### config.mk
export PLATFORM = asap7
export DESIGN_NAME = register_file
export DESIGN_NICKNAME = d
export VERILOG_FILES = /design/src/rtl/register_file_pkg.sv /design/src/rtl/register_file.sv
export SDC_FILE = /design/constraint.sdc
export NUM_CORES = 2
export LEC_CHECK = 0
export BUFFER_PORTS_ARGS = -buffer_cell BUFx2_ASAP7_75t_R
export CAP_MARGIN = 20
export CORE_ASPECT_RATIO = 1.2
export CORE_MARGIN = 2
export CORE_UTILIZATION = 55
export CORNER = BC
export DETAILED_ROUTE_END_ITERATION = 10
export HOLD_SLACK_MARGIN = 5.0
export PLACE_DENSITY = 0.83
export SKIP_CTS_REPAIR_TIMING = 1
export SLEW_MARGIN = 0
export SYNTH_ARGS = -nofsm -noshare
export SYNTH_HDL_FRONTEND = slang
export SYNTH_SLANG_ARGS = --single-unit
### constraint.sdc
# times in ps, capacitances in fF
create_clock -name clk -period 340 [get_ports clk]
set_clock_uncertainty 5 [all_clocks]
set_input_delay 17 -clock clk [delete_from_list [all_inputs] [get_ports clk]]
set_output_delay 17 -clock clk [all_outputs]
set_load 1 [all_outputs]
### src/rtl/register_file_pkg.sv
// Shared defaults and word type for the architectural register file.
// Latency: n/a (declarations only).
// Backpressure: n/a.
package register_file_pkg;

  localparam int DEF_XLEN    = 32;  // register / data width in bits
  localparam int DEF_NREGS   = 32;  // number of architectural registers
  localparam int DEF_ADDR_W  = 5;   // log2(DEF_NREGS)
  localparam int DEF_TAP_REG = 10;  // x10 / a0, mirrored on the debug tap

  typedef logic [DEF_XLEN-1:0] word_t;

endpackage : register_file_pkg

### src/rtl/register_file.sv
// Flip-flop register file: NREGS x XLEN, two gated read ports, one write port, x0 hardwired to 0.
// Latency: reads combinational (zero cycles); a write is visible after the rising edge that captures it.
// Backpressure: none; every enabled write is accepted and reads are always available.
//
// Ports:
//   clk            sole clock, all state updates on the rising edge
//   reset          synchronous active-low clear of every register
//   read_enable    gates both read ports; when low both data outputs drive 0
//   write_enable   write strobe for the write port
//   read_addr1/2   read port register indices
//   write_addr     write port register index (address 0 discards the write)
//   write_data     data to write
//   data_out1/2    read port data
//   a              continuous tap of register TAP_REG, independent of read_enable
module register_file
  import register_file_pkg::*;
#(
  parameter int XLEN    = DEF_XLEN,
  parameter int NREGS   = DEF_NREGS,
  parameter int ADDR_W  = DEF_ADDR_W,
  parameter int TAP_REG = DEF_TAP_REG
) (
  input  logic              clk,
  input  logic              reset,
  input  logic              read_enable,
  input  logic              write_enable,
  input  logic [ADDR_W-1:0] read_addr1,
  input  logic [ADDR_W-1:0] read_addr2,
  input  logic [ADDR_W-1:0] write_addr,
  input  logic [XLEN-1:0]   write_data,
  output logic [XLEN-1:0]   data_out1,
  output logic [XLEN-1:0]   data_out2,
  output logic [XLEN-1:0]   a
);

  logic [XLEN-1:0] regs [NREGS];

  // Reset has priority over a simultaneous write. Entry 0 is only ever
  // written by reset, and the read side masks it as well, so x0 reads 0
  // even before the first reset edge.
  always_ff @(posedge clk) begin
    if (!reset) begin
      for (int i = 0; i < NREGS; i++) begin
        regs[i] <= '0;
      end
    end else if (write_enable && (write_addr != '0)) begin
      regs[write_addr] <= write_data;
    end
  end

  // No write-to-read bypass: reads see the array contents as of the last edge.
  always_comb begin
    data_out1 = '0;
    data_out2 = '0;
    if (read_enable) begin
      if (read_addr1 != '0) data_out1 = regs[read_addr1];
      if (read_addr2 != '0) data_out2 = regs[read_addr2];
    end
  end

  if (TAP_REG == 0) begin : g_tap_zero
    assign a = '0;
  end else begin : g_tap_reg
    assign a = regs[TAP_REG];
  end

endmodule : register_file

==> results.py <==
metrics = {
    "placed_design": {
        "dp.cells": 7703,
        "dpl_cell_area_um2": 846.7,
        "io_buffer_count": 146,
        "post-dp-hpwl_um": 19050,
        "routabilityCongestion": 0.6653,
    },
    "logic_synthesis": {
        "syn_area_per_cell_um2": 0.1115,
        "synth.distinct_cells": 32,
        "netlist_area_um2": 856.0,
        "synthCells": 7680,
        "ys_seq_area_frac": 0.3379,
        "synth-compound-area-share": 0.2873,
        "synth_xor_xnor_area_share": 0,
        "ys_ff_latch": 992,
        "synth_comb_area_leader": "compound AO/OA/AOI/OAI gates",
        "synthAdderAreaFrac": 0,
        "synthSimpleGateAreaFrac": 0.2527,
        "synth_nets": 7731,
        "yosys_warnings": 1,
    },
    "setup_path": {
        "cp.required_ps": 318,
        "crit_fanout": 35,
        "cp-start-kind": "input port",
        "critPathCaptureType": "primary output",
        "critPathArrivalTime_ps": 341,
        "path_class": "in2out",
    },
    "timing": {
        "relSlewSlack": -0.1165,
        "min_period_ps": 363.0,
        "holdWs_ps": -1.027,
        "period_share": 1.068,
        "setup_ws_ps": -23.02,
        "max_freq_ghz": 2.755,
        "rsz0062_at_grt": "false",
        "drv_slew": 143,
        "worstMarginPinSlew_ps": 357.3,
        "setup_viol": 15,
        "hold_viol_final": 1,
    },
    "layout": {
        "drive_gt1_frac": 0.2328,
        "nets": 7531,
        "fill_cells": 7831,
        "post-route-util": 0.5730,
        "stdcell_area_um2": 883.3,
        "reg.largest.list": "regs: 992 flops",
        "antennaDiodeCount": 0,
        "fin_cells": 7914,
        "top_register": "regs",
        "syn2layout_area_growth_pct": 3.192,
        "largest_reg_flops": 992,
    },
    "power_and_ir_drop": {
        "power_switching_w": 0.002604,
        "p_per_area_mw_per_mm2": 11310,
        "netSwitchingFraction": 0.2606,
        "power_frac_clock": 0.396,
        "power.internal_w": 0.007389,
        "p_comb_frac": 0.158,
        "power_w": 0.009994,
        "leakage_nw": 644.4,
        "pwr-share-seq": 0.447,
        "ir_drop_mv": 8.441,
    },
    "drt": {
        "drt_iter0_drc": 2787,
        "num_vias": 76048,
        "vias_per_cell": 9.609,
        "drt-wirelength-per-cell_um": 3.817,
        "wl_um": 30210,
        "ant_nets": 0,
        "dr.pass1.iters": 5,
        "drc_errors": 0,
    },
    "cts": {
        "cts_buffer_depth": 3,
        "cts_tree": "built",
        "clk_pin_slew_ps": 17,
        "worstSkewPairLatency_ps": 76,
        "cts_buffers": 49,
        "root_buffer": "BUFx16f",
        "cts-htree-levels": 2,
        "clkSinkCount": 992,
    },
    "run_status": {
        "failed_checks": "hold timing, slew limit, setup timing",
        "status": "finished with violations",
    },
    "hold_path": {
        "hp-class": "in2reg",
    },
    "floorplanning": {
        "initial_core_util": 0.5552,
        "die_w_um": 40.01,
        "fp-row-count": 159,
        "core_mm2": 0.001542,
        "dieArea_mm2": 0.001889,
        "fp.dieH_um": 47.21,
        "io_pins": 147,
    },
    "grt": {
        "grt_pass1_vias": 63133,
        "globalRouteTotalUtil": 0.1786,
        "grt_max_degree": 155,
        "grt_pass1_wl_um": 40970,
        "grt-ovfl-total": 0,
    },
    "job": {
        "maxCapViolCount": 0,
    },
}
final cells by class:
cell class                 instances  area (µm²)  area share
multi-input combinational       4888       462.3      0.5233
sequential                       992       289.3      0.3275
timing repair buffer             533       48.04     0.05439
inverter                        1016       44.60     0.05049
clock buffer                      75       25.92     0.02935
tap                              398       11.61     0.01314
clock inverter                    12       1.589    0.001799
synthesized netlist by cell type (all sizes together):
master / number / share of area
AO221: 39 / 0.0066
OAI22: 1 / 0.00017
OA211: 569 / 0.078
BUF: 784 / 0.070
INV: 1016 / 0.052
AO33: 7 / 0.0012
AO21: 1439 / 0.15
DFFHQN: 992 / 0.34
NOR2: 73 / 0.0075
OA222: 1 / 0.00020
OR3: 234 / 0.024
AO22: 5 / 0.00077
OA22: 7 / 0.0012
AOI22: 129 / 0.022
OR2: 8 / 0.00082
AND4: 3 / 0.00036
AND3: 1132 / 0.12
OA21: 153 / 0.018
AO222: 8 / 0.0016
OR4: 33 / 0.0039
AO32: 19 / 0.0026
OAI21: 28 / 0.0038
NAND2: 612 / 0.063
AND2: 370 / 0.038
AOI221: 18 / 0.0043
kinds of logic after synthesis:
group	count (synthesis)
compound gates	2423
simple gates	2465
buf+inv	1800
flops	992
final timing paths:
check | from | end | slack (ps) | cells after the start
worst max register to register | regs[10][19]$_SDFFCE_PN0P_ | regs[10][19]$_SDFFCE_PN0P_ | 227 | 3
worst min register to register | regs[16][23]$_SDFFCE_PN0P_ | regs[16][23]$_SDFFCE_PN0P_ | 50 | 3
worst min-delay path | write_data[12] | regs[28][12]$_SDFFCE_PN0P_ | -1 | 3
worst max-delay path | read_addr2[1] | data_out2[6] | -23 | 9
metrics by stage:
step	setup TNS [ps]	setup slack [ps]
5_1_grt	0	0.5598
2_1_floorplan	0	135.7
3_3_place_gp	0	22.37
3_5_place_dp	0	25.11
6_report	-131.9	-23.02
4_1_cts	0	24.57
cell usage in the layout (no fill, tap or decap), drive strengths merged, types with 33 or more instances in the layout:
cell type,count
NOR2,73
OR3,234
NAND2,612
INV,1026
AO221,39
AND3,1132
AO21,1439
AOI22,129
OR4,33
OA21,153
AND2,370
BUF,608
DFFHQN,992
OA211,569
power by group through the flow:
stage               clock network, W  registers [W]  logic [W]
finish                       0.00395        0.00446    0.00157
global route                 0.00401        0.00446    0.00159
CTS                          0.00390        0.00447    0.00148
detailed placement                 0        0.00462    0.00148
global placement                   0        0.00462    0.00147
floorplan                          0        0.00462    0.00122
routing by layer:
metal,up-vias,routed length [µm],part of all wire,track usage
M1,25646,-,-,-
M7,-,20,0.00066,0.0004985
M5,78,2006,0.066,0.07158
M3,9638,13930,0.46,0.3585
M6,12,82,0.0027,0
M2,39281,7446,0.25,0.3603
M4,1393,6719,0.22,0.08511
worst max-delay path: stages:
cell and delay [ps]:
BUFx8 18, INVx3 48, BUFx6f 31, OA211x2 47
OR3x1 21, AND3x1 15, OR3x1 25, OA211x2 33
BUFx2 18
No activity file was read; power rests on OpenSTA's default activity.
